**src/rtl/mem_access_pkg.sv**
```systemverilog
// Shared constants and types for the memory-stage load/store unit.
// The MISALIGN_TRAP_EN build option is resolved in memory_access_unit.
package mem_access_pkg;

  localparam int ADDR_W_DEF = 32;

  localparam logic [2:0] F3_B  = 3'b000;
  localparam logic [2:0] F3_H  = 3'b001;
  localparam logic [2:0] F3_W  = 3'b010;
  localparam logic [2:0] F3_BU = 3'b100;
  localparam logic [2:0] F3_HU = 3'b101;

  typedef enum logic [1:0] {
    IDLE = 2'd0,
    BUSY = 2'd1,
    DONE = 2'd2
  } state_t;

  function automatic logic is_byte(input logic [2:0] f3);
    return (f3 == F3_B) || (f3 == F3_BU);
  endfunction

  function automatic logic is_half(input logic [2:0] f3);
    return (f3 == F3_H) || (f3 == F3_HU);
  endfunction

endpackage

```
**src/rtl/memory_access_unit_if.sv**
```systemverilog
// Data-memory bus between the load/store unit (master) and memory (slave).
interface memory_access_unit_if #(
  parameter int ADDR_W = mem_access_pkg::ADDR_W_DEF
);
  logic              req;
  logic              we;
  logic [ADDR_W-1:0] addr;
  logic [31:0]       wdata;
  logic [3:0]        wstrb;
  logic              ready;
  logic [31:0]       rdata;

  modport master (
    output req, we, addr, wdata, wstrb,
    input  ready, rdata
  );

  modport slave (
    input  req, we, addr, wdata, wstrb,
    output ready, rdata
  );
endinterface

```
**src/rtl/load_formatter.sv**
```systemverilog
// Selects the addressed lane of a read word and sign/zero-extends it per funct3.
module load_formatter
  import mem_access_pkg::*;
(
  input  logic [2:0]  i_funct3,
  input  logic [1:0]  i_addr_lo,
  input  logic [31:0] i_rdata,
  output logic [31:0] o_data
);

  logic [7:0]  w_byte;
  logic [15:0] w_half;

  always_comb begin
    w_byte = i_rdata[7:0];
    case (i_addr_lo)
      2'd1:    w_byte = i_rdata[15:8];
      2'd2:    w_byte = i_rdata[23:16];
      2'd3:    w_byte = i_rdata[31:24];
      default: w_byte = i_rdata[7:0];
    endcase
    // halfword lane uses addr[1] only; addr[0] is either trapped or ignored upstream
    w_half = i_addr_lo[1] ? i_rdata[31:16] : i_rdata[15:0];
  end

  always_comb begin
    case (i_funct3)
      F3_B:    o_data = {{24{w_byte[7]}}, w_byte};
      F3_BU:   o_data = {24'd0, w_byte};
      F3_H:    o_data = {{16{w_half[15]}}, w_half};
      F3_HU:   o_data = {16'd0, w_half};
      default: o_data = i_rdata;
    endcase
  end

endmodule

```
**src/rtl/memory_access_unit.sv**
```systemverilog
// Memory-stage load/store unit: one bus transaction per load/store, global stall until done.
// Build option MISALIGN_TRAP_EN: kill misaligned halfword/word accesses and raise misalign.
module memory_access_unit
  import mem_access_pkg::*;
#(
  parameter int ADDR_W = ADDR_W_DEF
) (
  input  logic                clk,
  input  logic                rst,
  input  logic                MemReadM,
  input  logic                MemWriteM,
  input  logic [2:0]          funct3M,
  input  logic [ADDR_W-1:0]   ALUResultM,
  input  logic [31:0]         WriteDataM,
  output logic [31:0]         ReadDataM,
  output logic                stall,
  output logic                misalign,
  memory_access_unit_if.master dmem
);

  state_t      r_state;
  state_t      w_next;
  logic [31:0] r_rdata;
  logic        w_mem;
  logic        w_kill;
  logic        w_access;
  logic        w_req;
  logic        w_capture;
  logic [1:0]  w_lo;
  logic [3:0]  w_wstrb;
  logic [31:0] w_wdata;
  logic [31:0] w_fmt;

  assign w_mem = MemReadM | MemWriteM;
  assign w_lo  = ALUResultM[1:0];

`ifdef MISALIGN_TRAP_EN
  always_comb begin
    w_kill = 1'b0;
    if (w_mem) begin
      if (is_byte(funct3M))      w_kill = 1'b0;
      else if (is_half(funct3M)) w_kill = w_lo[0];
      else                       w_kill = |w_lo;
    end
  end
`else
  assign w_kill = 1'b0;
`endif

  assign w_access = w_mem & ~w_kill;

  always_comb begin
    w_wstrb = 4'b0000;
    w_wdata = WriteDataM;
    if (MemWriteM) begin
      case (funct3M)
        F3_B: begin
          w_wstrb = 4'b0001 << w_lo;
          w_wdata = {4{WriteDataM[7:0]}};
        end
        F3_H: begin
          w_wstrb = w_lo[1] ? 4'b1100 : 4'b0011;
          w_wdata = {2{WriteDataM[15:0]}};
        end
        default: w_wstrb = 4'b1111;
      endcase
    end
  end

  always_ff @(posedge clk or posedge rst) begin
    if (rst) r_state <= IDLE;
    else     r_state <= w_next;
  end

  // DONE is the single cycle the instruction sits unstalled before leaving MEM
  always_comb begin
    w_next = r_state;
    w_req  = 1'b0;
    case (r_state)
      IDLE: begin
        if (w_access) begin
          w_req  = 1'b1;
          w_next = dmem.ready ? DONE : BUSY;
        end
      end
      BUSY: begin
        w_req = 1'b1;
        if (dmem.ready) w_next = DONE;
      end
      DONE:    w_next = IDLE;
      default: w_next = IDLE;
    endcase
  end

  load_formatter u_fmt (
    .i_funct3  (funct3M),
    .i_addr_lo (w_lo),
    .i_rdata   (dmem.rdata),
    .o_data    (w_fmt)
  );

  assign w_capture = w_req & dmem.ready & ~MemWriteM;

  always_ff @(posedge clk or posedge rst) begin
    if (rst)            r_rdata <= '0;
    else if (w_capture) r_rdata <= w_fmt;
  end

  assign ReadDataM  = r_rdata;
  assign stall      = w_req & ~rst;
  assign misalign   = w_kill & (r_state == IDLE) & ~rst;
  assign dmem.req   = w_req & ~rst;
  assign dmem.we    = MemWriteM;
  assign dmem.addr  = {ALUResultM[ADDR_W-1:2], 2'b00};
  assign dmem.wdata = w_wdata;
  assign dmem.wstrb = w_wstrb;

endmodule

```
**src/flat_wrapper.sv**
```systemverilog
// flat-port wrapper written by rule: the top's interface ports become plain ports
module memory_access_unit_flat import mem_access_pkg::*;
#(
  parameter int ADDR_W = ADDR_W_DEF
)
  (clk, rst, MemReadM, MemWriteM, funct3M, ALUResultM, WriteDataM, ReadDataM, stall, misalign, dmem_req, dmem_we, dmem_addr, dmem_wdata, dmem_wstrb, dmem_ready, dmem_rdata);
  memory_access_unit_if #(.ADDR_W(ADDR_W)) dmem_i ();
  input  logic clk;
  input  logic rst;
  input  logic MemReadM;
  input  logic MemWriteM;
  input  logic [2:0] funct3M;
  input  logic [ADDR_W-1:0] ALUResultM;
  input  logic [31:0] WriteDataM;
  output logic [31:0] ReadDataM;
  output logic stall;
  output logic misalign;
  output wire logic [$bits(dmem_i.req)-1:0] dmem_req;
  output wire logic [$bits(dmem_i.we)-1:0] dmem_we;
  output wire logic [$bits(dmem_i.addr)-1:0] dmem_addr;
  output wire logic [$bits(dmem_i.wdata)-1:0] dmem_wdata;
  output wire logic [$bits(dmem_i.wstrb)-1:0] dmem_wstrb;
  input wire logic [$bits(dmem_i.ready)-1:0] dmem_ready;
  input wire logic [$bits(dmem_i.rdata)-1:0] dmem_rdata;
  assign dmem_req = dmem_i.req;
  assign dmem_we = dmem_i.we;
  assign dmem_addr = dmem_i.addr;
  assign dmem_wdata = dmem_i.wdata;
  assign dmem_wstrb = dmem_i.wstrb;
  assign dmem_i.ready = dmem_ready;
  assign dmem_i.rdata = dmem_rdata;
  memory_access_unit #(.ADDR_W(ADDR_W)) u_core (.clk(clk), .rst(rst), .MemReadM(MemReadM), .MemWriteM(MemWriteM), .funct3M(funct3M), .ALUResultM(ALUResultM), .WriteDataM(WriteDataM), .ReadDataM(ReadDataM), .stall(stall), .misalign(misalign), .dmem(dmem_i));
endmodule
```
**config.mk**
```make
export PLATFORM = asap7
export DESIGN_NAME = memory_access_unit_flat
export DESIGN_NICKNAME = d
export VERILOG_FILES = /design/src/rtl/mem_access_pkg.sv /design/src/rtl/memory_access_unit_if.sv /design/src/rtl/load_formatter.sv /design/src/rtl/memory_access_unit.sv /design/src/flat_wrapper.sv
export SDC_FILE = /design/constraint.sdc
export NUM_CORES = 1
export LEC_CHECK = 0
export ABC_AREA = 1
export BUFFER_PORTS_ARGS = -buffer_cell BUFx2_ASAP7_75t_R
export CAP_MARGIN = 0
export CORE_MARGIN = 0.75
export CORE_UTILIZATION = 40
export CORNER = WC
export CTS_BUF_LIST = BUFx8_ASAP7_75t_R
export DETAILED_ROUTE_END_ITERATION = 8
export PLACE_DENSITY_LB_ADDON = 0.25
export SLEW_MARGIN = 15
export SYNTH_ARGS = -nofsm -noshare
export SYNTH_HDL_FRONTEND = slang
export SYNTH_SLANG_ARGS = --single-unit
```
**constraint.sdc**
```tcl
# times in ps, capacitances in fF
create_clock -name clk -period 280 [get_ports clk]
set_input_delay 14 -clock clk [delete_from_list [all_inputs] [get_ports clk]]
set_output_delay 14 -clock clk [all_outputs]
set_load 5 [all_outputs]
```
==> results_dict.tcl, run 1 <==
set metrics [dict create \
    grt_max_degree 35 \
    gp_routability_congestion 0.569 \
    rsz0062_at_grt "yes" \
    route.m3.wl_um 529 \
    multi_input_area_um2 26.7 \
    syn_to_final_growth_pct 32.5 \
    antenna_cells 0 \
    syn_inst 426 \
    cts-root-buf "BUFx8" \
    clock_latency_ps 66 \
    fin_crit_sh_pct 120 \
    slowest_stage "DFFASRHQNx1" \
    final_area_um2 63.1 \
    fillers 698 \
    endpoint_kind "output pin" \
    final_hold_viol_count 0 \
    maxSlewViolCount 0 \
    drv_cap 0 \
    path_cells "INVx1 -> NOR2x1 -> AOI21x1 -> BUFx3 -> AND2x4 -> BUFx6f" \
    drt_wl_total_um 1130 \
    grt_pass1_vias 4026 \
    synth_compound_area_share_pct 26.7 \
    h-tree-depth 2 \
    synth_comb_area_leader "simple AND/OR/NAND/NOR gates" \
    synth.top_cells.by_area "DFFASRHQNx1 (27%), AND2x2 (12%), AOI21x1 (11%), BUFx2 (7.6%), NOR2x1 (7.0%)" \
    ant_nets 0 \
    fin_util_pct 53.6 \
    synth-main-ff-cell "DFFASRHQNx1" \
    setup_slack_ps -55.4 \
    grtUsageTotal_pct 8.96 \
    grt.overflow.total 0 \
    wl_m4_um 91 \
    synth_top_area_share_pct 27.1 \
    cts_tree "done" \
    holdCritPathClass "primary input to register" \
    place_area_um2 59.8 \
    hpwl_um 934 \
    maxSlewHeadroom_pct 27.9 \
    synth-async-reset-ratio_pct 100 \
    min_period_ps 335 \
    via_per_inst 6.01 \
    ff2ff_path_depth 7 \
    dpl.cell_count 654 \
    rows 40 \
    clk_pin_slew_worst_paths_ps 22 \
    vdd.ir_drop.worst_v 0.00517 \
    crit_required_ps 266 \
    seqCellArea_um2 12.9 \
    fp.dieH_um 12.4 \
    start_util_pct 40.4 \
    synth_xor_area_share_pct 0 \
    dieArea_um2 154 \
    grt_pass1_wl_um 1780 \
    instances_no_fill 672 \
    failed_checks "negative setup slack" \
    layout-drive-gt1-share_pct 47.6 \
    drt_iter0_drc 46 \
    tightestPinTransition_ps 231 \
    cts.sinks 34 \
    num_vias 4036 \
    m2_length_um 412 \
    drc 0 \
    synthAdderAreaFrac_pct 0 \
    yosysUniqueCellTypes 25 \
    syn_area_um2 47.6 \
    core_area_um2 118 \
    synth_simple_gate_area_share_pct 27.8 \
    io_buffers 144 \
    synth.avg_cell_area_um2 0.112 \
    cts_buffers 5 \
    status "finished, violations left" \
    ios 208 \
    yosys_register_bits 34 \
    powerDensity_nw_per_um2 8120 \
    first_pass_iters 4 \
    fmaxAchievable_mhz 2980 \
    critical_path_class "register to output pin" \
    die_w_um 12.4 \
    wl_per_cell_um 1.68 \
    clock_path_buffers 2 \
    startpoint_type "register" \
    finClkSkew_ps 1.79 \
    setup_violations 34 \
    max_stage_delay_ps 87 \
    synth_top_area_cell "DFFASRHQNx1" \
    synth-seq-area-share_pct 27.1 \
    p_leak_nw 672 \
    yosysWarnings 1 \
    path_max_fanout 2 \
    num-nets-final 695 \
    whs_path_depth 5 \
    worstPathArrival_ps 321 \
]
[cell type report]
| cell class | instances | share of cell area [%] |
|---|---|---|
| inverter | 72 | 5.43 |
| tie | 37 | 2.56 |
| multi-input combinational | 254 | 42.3 |
| clock inverter | 2 | 0.231 |
| timing repair buffer | 187 | 23.7 |
| tap | 80 | 3.70 |
| sequential | 34 | 20.4 |
| clock buffer | 6 | 1.66 |
[final timing paths]
path | startpoint | endpoint | slack [ps]
setup / recovery | u_core.r_state[0] | dmem_req | -55
hold / removal | dmem_rdata[0] | u_core.ReadDataM[0] | 2
setup reg to reg | u_core.r_state[0] | u_core.ReadDataM[14] | -54
hold reg to reg | u_core.ReadDataM[30] | u_core.ReadDataM[30] | 102
max in group asynchronous | rst | u_core.ReadDataM[16] | 198
min in group asynchronous | rst | u_core.ReadDataM[8] | 34
[cells in the final DEF, fill, tap and decap left out, types with 2 or more instances in the layout]
master / synthesis / layout
BUFx2: 50 / 165
INVx1: 67 / 64
BUFx6f: 2 / 14
AOI22x1: 8 / 8
TIEHIx1: 1 / 34
BUFx3: 8 / 7
AO21x1: 9 / 9
AOI21x1: 45 / 45
INVx2: 3 / 5
NAND2x1: 32 / 29
AND3x1: 9 / 9
BUFx8: 0 / 6
NAND2x2: 3 / 6
DFFASRHQNx1: 34 / 34
AND2x4: 1 / 10
AND2x2: 64 / 55
NOR2x1: 38 / 37
INVx3: 1 / 2
NOR2x2: 1 / 2
OA21x2: 6 / 6
TIELOx1: 1 / 3
OAI22x1: 16 / 16
OAI21x1: 22 / 22
[metal layers]
layer  vias to the layer above  part of all wire (%)  track usage, %
M5                           6                   8.5            4.36
M3                         256                    47            17.8
M1                        1571                     -               -
M2                        2051                    36            19.2
M7                           -                     0               0
M4                         152                   8.1            2.58
M6                           0                     0           0.125
[per-stage QoR]
step / hold slack (ps) / TNS (ps) / power, mW / setup WS, ps
after floorplan: 22.8 / -904 / 0.348 / -30.6
after global placement: 28.1 / -1522 / 0.400 / -41.1
after detailed placement: 28.1 / -1736 / 0.402 / -48.2
after CTS: 1.52 / -1572 / 0.515 / -55.2
after global routing: 4.69 / -2094 / 0.530 / -68.2
final: 2.10 / -1642 / 0.512 / -55.4
[critical path, delay by kind of cell (launching register included)]
family                 cells  cell delay, ps
flip-flops                 1              87
AND/OR/NAND/NOR            2              51
AO/OA/AOI/OAI              1              31
buffers and inverters      3              85
[Yosys cell counts, types with 6 or more instances]
master / instances
AND2x2: 64
AND3x1: 9
AO21x1: 9
AOI21x1: 45
AOI22x1: 8
BUFx2: 50
BUFx3: 8
DFFASRHQNx1: 34
INVx1: 67
NAND2x1: 32
NOR2x1: 38
OA21x2: 6
OAI21x1: 22
OAI22x1: 16
[logic make-up after synthesis]
family | Yosys count
AND/OR/NAND/NOR | 148
AO/OA/AOI/OAI | 106
other | 2
buffers and inverters | 136
flip-flops | 34
[state kept, by name, indices dropped and copies added (netlist names)]
register and count:
u_core.r_state 2, u_core.ReadDataM 32
[power by group]
part | leakage, nW | switching [mW] | total [mW] | internal [mW]
clock | 21.9 | 0.0418 | 0.101 | 0.0589
combinational | 563 | 0.154 | 0.263 | 0.108
sequential | 87.1 | 0.0134 | 0.149 | 0.136
[repair_timing]
item                       in CTS  in global routing
gates resized for setup        31                  3
hold buffers                    6                  0
gates cloned                    1                  0
setup buffers                   3                  0
pin swaps                       5                  0
hold endpoints to repair        7                  0
setup endpoints to repair      51                 52
(Power assumes the default switching activity.)
==> inputs of run 2 (changes only) <==
- PLACE_DENSITY: unset -> 0.86
- PLACE_DENSITY_LB_ADDON: 0.25 -> unset
==> run 2 against run 1 <==
Effect of this change:
- the run still ends with negative setup slack unresolved
- critical endpoint is now u_core.ReadDataM[1]
- utilization is 0.99 points higher
- via count is 3.7% higher
- largest power group unchanged
- final area grew 1.8%
- register-to-register slack better by 2 ps
- wire length up 7.6%
- critical path depth rose by 3
- final cell count rose by 0.15%
- power rose by 2.5%
- count of clock-buffer cells in the layout is the same
- fmax up 1.0%
==> results_dict.tcl, run 2 (synthesis gave the netlist of run 1 again) <==
set metrics [dict create \
    status "finished, violations left" \
    failed_checks "negative setup slack" \
    layout-drive-gt1-share_pct 47.9 \
    rrSetupSlack_ps -52 \
    fmaxAchievable_mhz 3010 \
    final_hold_viol_count 0 \
    num_vias 4185 \
    drv_cap 0 \
    sw_frac_of_total_pct 40.9 \
    crit_required_ps 318 \
    tightestPinTransition_ps 237 \
    rsz0062_at_grt "yes" \
    grt.overflow.total 0 \
    path_cells "INVx1 -> NOR2x1 -> AOI21x1 -> NAND2x2 -> BUFx6f -> BUFx3 -> INVx4 -> OAI21x1 -> NAND2x1" \
    cts_tree "done" \
    ant_nets 0 \
    startpoint_type "register" \
    fp.dieH_um 12.4 \
    grt_pass1_vias 4038 \
    core_area_um2 118 \
    min_period_ps 332 \
    power.share.clock_pct 19.4 \
    drc 0 \
    maxSlewHeadroom_pct 25.9 \
    setup_violations 36 \
    max_stage_delay_ps 85 \
    worstPathArrival_ps 370 \
    p_int_mw 0.310 \
    combPwrFrac_pct 51.8 \
    p_leak_nw 705 \
    via_per_inst 6.22 \
    drt_iter0_drc 99 \
    powerDensity_nw_per_um2 8170 \
    dp_worst_setup_slack_ps -41.9 \
    final_cell_mix "BUFx2 (149), INVx1 (64), AND2x2 (47)" \
    finClkSkew_ps 2.66 \
    layout_commonest_cell "BUFx2" \
    largest_reg_flops 32 \
    clock_path_buffers 2 \
    cp_num_buf_inv 4 \
    wl_per_cell_um 1.81 \
    cts_buffers 5 \
    cts-root-buf "BUFx8" \
    fillers 599 \
    seq_power_share_pct 28.8 \
    path_max_fanout 4 \
    syn_to_final_growth_pct 34.9 \
    hpwl_um 991 \
    clock_latency_ps 67 \
    grtUsageTotal_pct 9.49 \
    start_util_pct 40.4 \
    fin_util_pct 54.6 \
    holdCritPathClass "primary input to register" \
    critical_path_class "register to register" \
    critPathTopFamily "buffers and inverters" \
    num-nets-final 696 \
    cts.sinks 34 \
    h-tree-depth 2 \
    gp_routability_congestion 0.608 \
    dieArea_um2 154 \
    grt_pass1_wl_um 1880 \
    place_area_um2 59.3 \
    slowest_stage "DFFASRHQNx1" \
    setup_slack_ps -52.0 \
    tns_ps -1488 \
    die_w_um 12.4 \
    final_area_um2 64.3 \
    switchingPower_mw 0.215 \
    grt_max_degree 35 \
    total_power_mw 0.525 \
    ios 208 \
    maxSlewViolCount 0 \
    io_buffers 144 \
    first_pass_iters 4 \
    endpoint_kind "register" \
    antenna_cells 0 \
    clk_pin_slew_worst_paths_ps 23 \
    rows 40 \
    vdd.ir_drop.worst_v 0.00451 \
    drt_wl_total_um 1220 \
    fin_crit_sh_pct 119 \
]
-- run 2: cell count changes in the layout (fill, tap and decap cells not counted), sizes merged --
cell,previous run,this run
BUF,193,194
-- run 2: path summary, 6_finish.rpt --
| path | start | endpoint | cells after the start |
|---|---|---|---|
| worst max-delay path | u_core.r_state[0] | u_core.ReadDataM[1] | 9 |
| worst min-delay path | dmem_rdata[2] | u_core.ReadDataM[2] | 5 |
| worst max register to register | u_core.r_state[0] | u_core.ReadDataM[1] | 9 |
| min in group asynchronous | rst | u_core.r_state[1] | 3 |
| max in group asynchronous | rst | u_core.ReadDataM[4] | 3 |
| worst min register to register | u_core.ReadDataM[27] | u_core.ReadDataM[27] | 2 |
-- run 2: power groups by stage --
stage	Clock (mW)	Combinational [mW]	Sequential, mW
after floorplan	0	0.200	0.148
after global placement	0	0.247	0.151
after detailed placement	0	0.250	0.151
after CTS	0.102	0.260	0.150
after global routing	0.105	0.283	0.153
final	0.102	0.272	0.151
-- run 2: layout make-up --
type                            instances  area [um2]  share of cell area, %
Multi-Input combinational cell        254        27.2                   42.4
Timing Repair Buffer                  188        15.6                   24.2
Sequential cell                        34        12.9                   20.0
Inverter                               72        3.43                   5.33
Tap cell                               80        2.33                   3.63
Tie cell                               37        1.62                   2.52
Clock buffer                            6        1.05                   1.63
Clock inverter                          2       0.146                  0.227
-- run 2: worst register-to-register path, delay by kind of cell (launching register included) --
family                 cells  stage delay, ps
buffers and inverters      4             104
DFF                        1              85
and+or+nand+nor            3              65
AOI/OAI and AO/OA          2              49
-- run 2: metrics by stage --
step,std cells,hold WS [ps]
after floorplan,461,22.8
after global placement,649,28.1
after detailed placement,649,28.1
after CTS,667,1.51
after global routing,673,4.42
final,673,1.53
-- run 2: layer usage --
| layer | global-route usage [%] | routed length, um | up-vias |
|---|---|---|---|
| M5 | 4.17 | 98 | 10 |
| M7 | 0 | 0 | - |
| M2 | 20.7 | 411 | 2141 |
| M3 | 19.0 | 594 | 301 |
| M6 | 0.209 | 1 | 0 |
| M1 | - | - | 1573 |
| M4 | 2.55 | 110 | 160 |
-- run 2: what timing repair did --
item,in CTS,in global routing
hold buffers,6,0
pin swaps,1,1
setup endpoints to repair,53,60
resized for setup,41,28
cloned,2,1
endpoints found under the hold margin,7,0
setup buffers,2,5
==> inputs of run 3 (changes only) <==
- ABC_AREA: 1 -> unset
- PLACE_DENSITY: 0.86 -> 0.89
==> run 3 against run 2 <==
Effect of this change:
- the flow still finishes with violations (negative setup slack)
- register-to-register slack better by 9 ps
- clock skew down 0.14 ps
- final area down 9.3%
- setup slack better by 8.7 ps
- power down 5.3%
- synthesized cell count down 21%
- critical path depth down 2
- first-iteration DRC count down 7.1%
- sequential cell count unchanged
- hold slack better by 7.4 ps
- area after synthesis down 13%
- clock power down 5%
- largest power group unchanged
==> results_dict.tcl, run 3 <==
set metrics [dict create \
    clock_path_buffers 2 \
    synth_top_area_cell "DFFASRHQNx1" \
    grt_max_degree 35 \
    multi_input_area_um2 21.5 \
    syn_inst 335 \
    yosysUniqueCellTypes 30 \
    seqCellArea_um2 12.9 \
    synth-async-reset-ratio_pct 100 \
    whs_ps 8.93 \
    p_leak_nw 611 \
    drv_cap 0 \
    yosysWarnings 1 \
    ys_top_cells_by_count "BUFx2 (64), AO21x1 (52), INVx1 (38), DFFASRHQNx1 (34), AOI22x1 (28)" \
    hpwl_um 925 \
    synth_comb_area_leader "compound AO/OA/AOI/OAI gates" \
    core_area_um2 101 \
    final_cell_mix "BUFx2 (193), AO21x1 (52), INVx1 (38)" \
    layout-drive-gt1-share_pct 51.9 \
    powerDensity_nw_per_um2 8540 \
    num-nets-final 629 \
    worstPathArrival_ps 356 \
    fillers 506 \
    drt_iter0_drc 92 \
    final_area_um2 58.3 \
    synth_simple_gate_area_share_pct 13.6 \
    ant_nets 0 \
    largest_reg_flops 32 \
    fmaxAchievable_mhz 3090 \
    rows 37 \
    maxSlewHeadroom_pct 29.7 \
    synth.avg_cell_area_um2 0.123 \
    fin_crit_sh_pct 115 \
    synth-main-ff-cell "DFFASRHQNx1" \
    setup_slack_ps -43.3 \
    h-tree-depth 2 \
    ios 208 \
    dpl.cell_count 560 \
    synth_xor_area_share_pct 0 \
    synth_most_common_cell "BUFx2" \
    synth_compound_area_share_pct 38.1 \
    status "finished, violations left" \
    finClkSkew_ps 2.53 \
    syn_to_final_growth_pct 41.3 \
    maxSlewViolCount 0 \
    path_max_fanout 6 \
    crit_required_ps 313 \
    syn_area_um2 41.2 \
    drc 0 \
    yosys_register_bits 34 \
    critical_path_class "register to register" \
    instances_no_fill 600 \
    first_pass_iters 3 \
    grt_pass1_wl_um 1830 \
    start_util_pct 40.9 \
    drt_wl_total_um 1160 \
    fp.dieH_um 11.7 \
    antenna_cells 0 \
    io_buffers 144 \
    dieArea_um2 136 \
    die_w_um 11.7 \
    tns_ps -1240 \
    grt.overflow.total 0 \
    cts_tree "done" \
    num_vias 3968 \
    rsz0062_at_grt "yes" \
    setup_violations 34 \
    total_power_mw 0.498 \
    holdCritPathClass "primary input to register" \
    cts.sinks 34 \
    clock_latency_ps 66 \
    synthAdderAreaFrac_pct 0 \
    layout_commonest_cell "BUFx2" \
    failed_checks "negative setup slack" \
    grt_pass1_vias 3947 \
    cts-root-buf "BUFx8" \
    via_per_inst 6.61 \
    wl_per_cell_um 1.94 \
    synth-seq-area-share_pct 31.3 \
    startpoint_type "register" \
    vdd.ir_drop.worst_v 0.00315 \
    cts_buffers 5 \
    final_hold_viol_count 0 \
    endpoint_kind "register" \
    tightestPinTransition_ps 225 \
    synth.top_cells.by_area "DFFASRHQNx1 (31%), BUFx2 (11%), AO21x1 (11%), AOI22x1 (9.9%), AND2x2 (5.5%)" \
    place_area_um2 53.9 \
    clk_pin_slew_worst_paths_ps 21 \
    synth_top_area_share_pct 31.3 \
    min_period_ps 323 \
    gp_routability_congestion 0.553 \
    grtUsageTotal_pct 10.3 \
]
run 3: routing by layer:
metal  wire (um)  track usage [%]
M4           143             3.79
M5           102             4.11
M7             0                0
M2           363             21.1
M3           549             21.1
M6             5            0.571
run 3: path summary, 6_finish.rpt:
path / startpoint / to / slack [ps] / depth (start not counted)
worst min-delay path: dmem_rdata[5] / u_core.ReadDataM[5] / 9 / 4
worst max-delay path: u_core.r_state[0] / u_core.ReadDataM[16] / -43 / 7
min in group asynchronous: rst / u_core.r_state[0] / 9 / 2
worst min register to register: u_core.ReadDataM[22] / u_core.ReadDataM[22] / 83 / 1
worst max register to register: u_core.r_state[0] / u_core.ReadDataM[16] / -43 / 7
max in group asynchronous: rst / u_core.ReadDataM[27] / 218 / 2
run 3: cell families (layout without fill, tap and decap cells):
family | count (synthesis) | in the layout
AO/OA/AOI/OAI | 133 | 133
buffers and inverters | 106 | 262
flip-flops | 34 | 34
other | 2 | 37
AND/OR/NAND/NOR | 60 | 60
run 3: timing repair:
action                                  in CTS  in global routing
endpoints found under the setup margin      34                 34
hold buffers                                26                  0
gates resized for setup                     19                  0
gates cloned                                 2                  0
setup buffers                                4                  0
hold endpoints to repair                    25                  0
pin swaps                                    5                  3
run 3: per-stage QoR:
step / utilization (%) / worst slack, ps
final: 57.8 / -43.3
after global routing: 57.8 / -53.3
after CTS: 57.8 / -38.1
after detailed placement: 53.5 / -44.7
after global placement: 53.5 / -33.7
after floorplan: - / -44.6
run 3: area by class of cell:
| cell class | count | area share [%] |
|---|---|---|
| repair buffers | 215 | 29.5 |
| clock buffers | 6 | 1.80 |
| multi-input cells | 193 | 36.9 |
| inverters | 39 | 2.98 |
| flip-flops and latches | 34 | 22.1 |
| well taps | 74 | 3.70 |
| tie cells | 37 | 2.78 |
| clock inverters | 2 | 0.175 |
run 3: critical path: stages, from the launching register on:
cell and delay [ps]:
DFFASRHQNx1 96, NAND2x2 21, BUFx3 33, NAND2x2 27, BUFx6f 38, BUFx12f 29
AOI21x1 16, AOI22x1 28
run 3: power by group:
part	switching, mW	total (mW)	internal [mW]
combinational	0.139	0.238	0.0980
sequential	0.0207	0.162	0.142
clock	0.0394	0.0974	0.0580
total	0.200	0.498	0.298
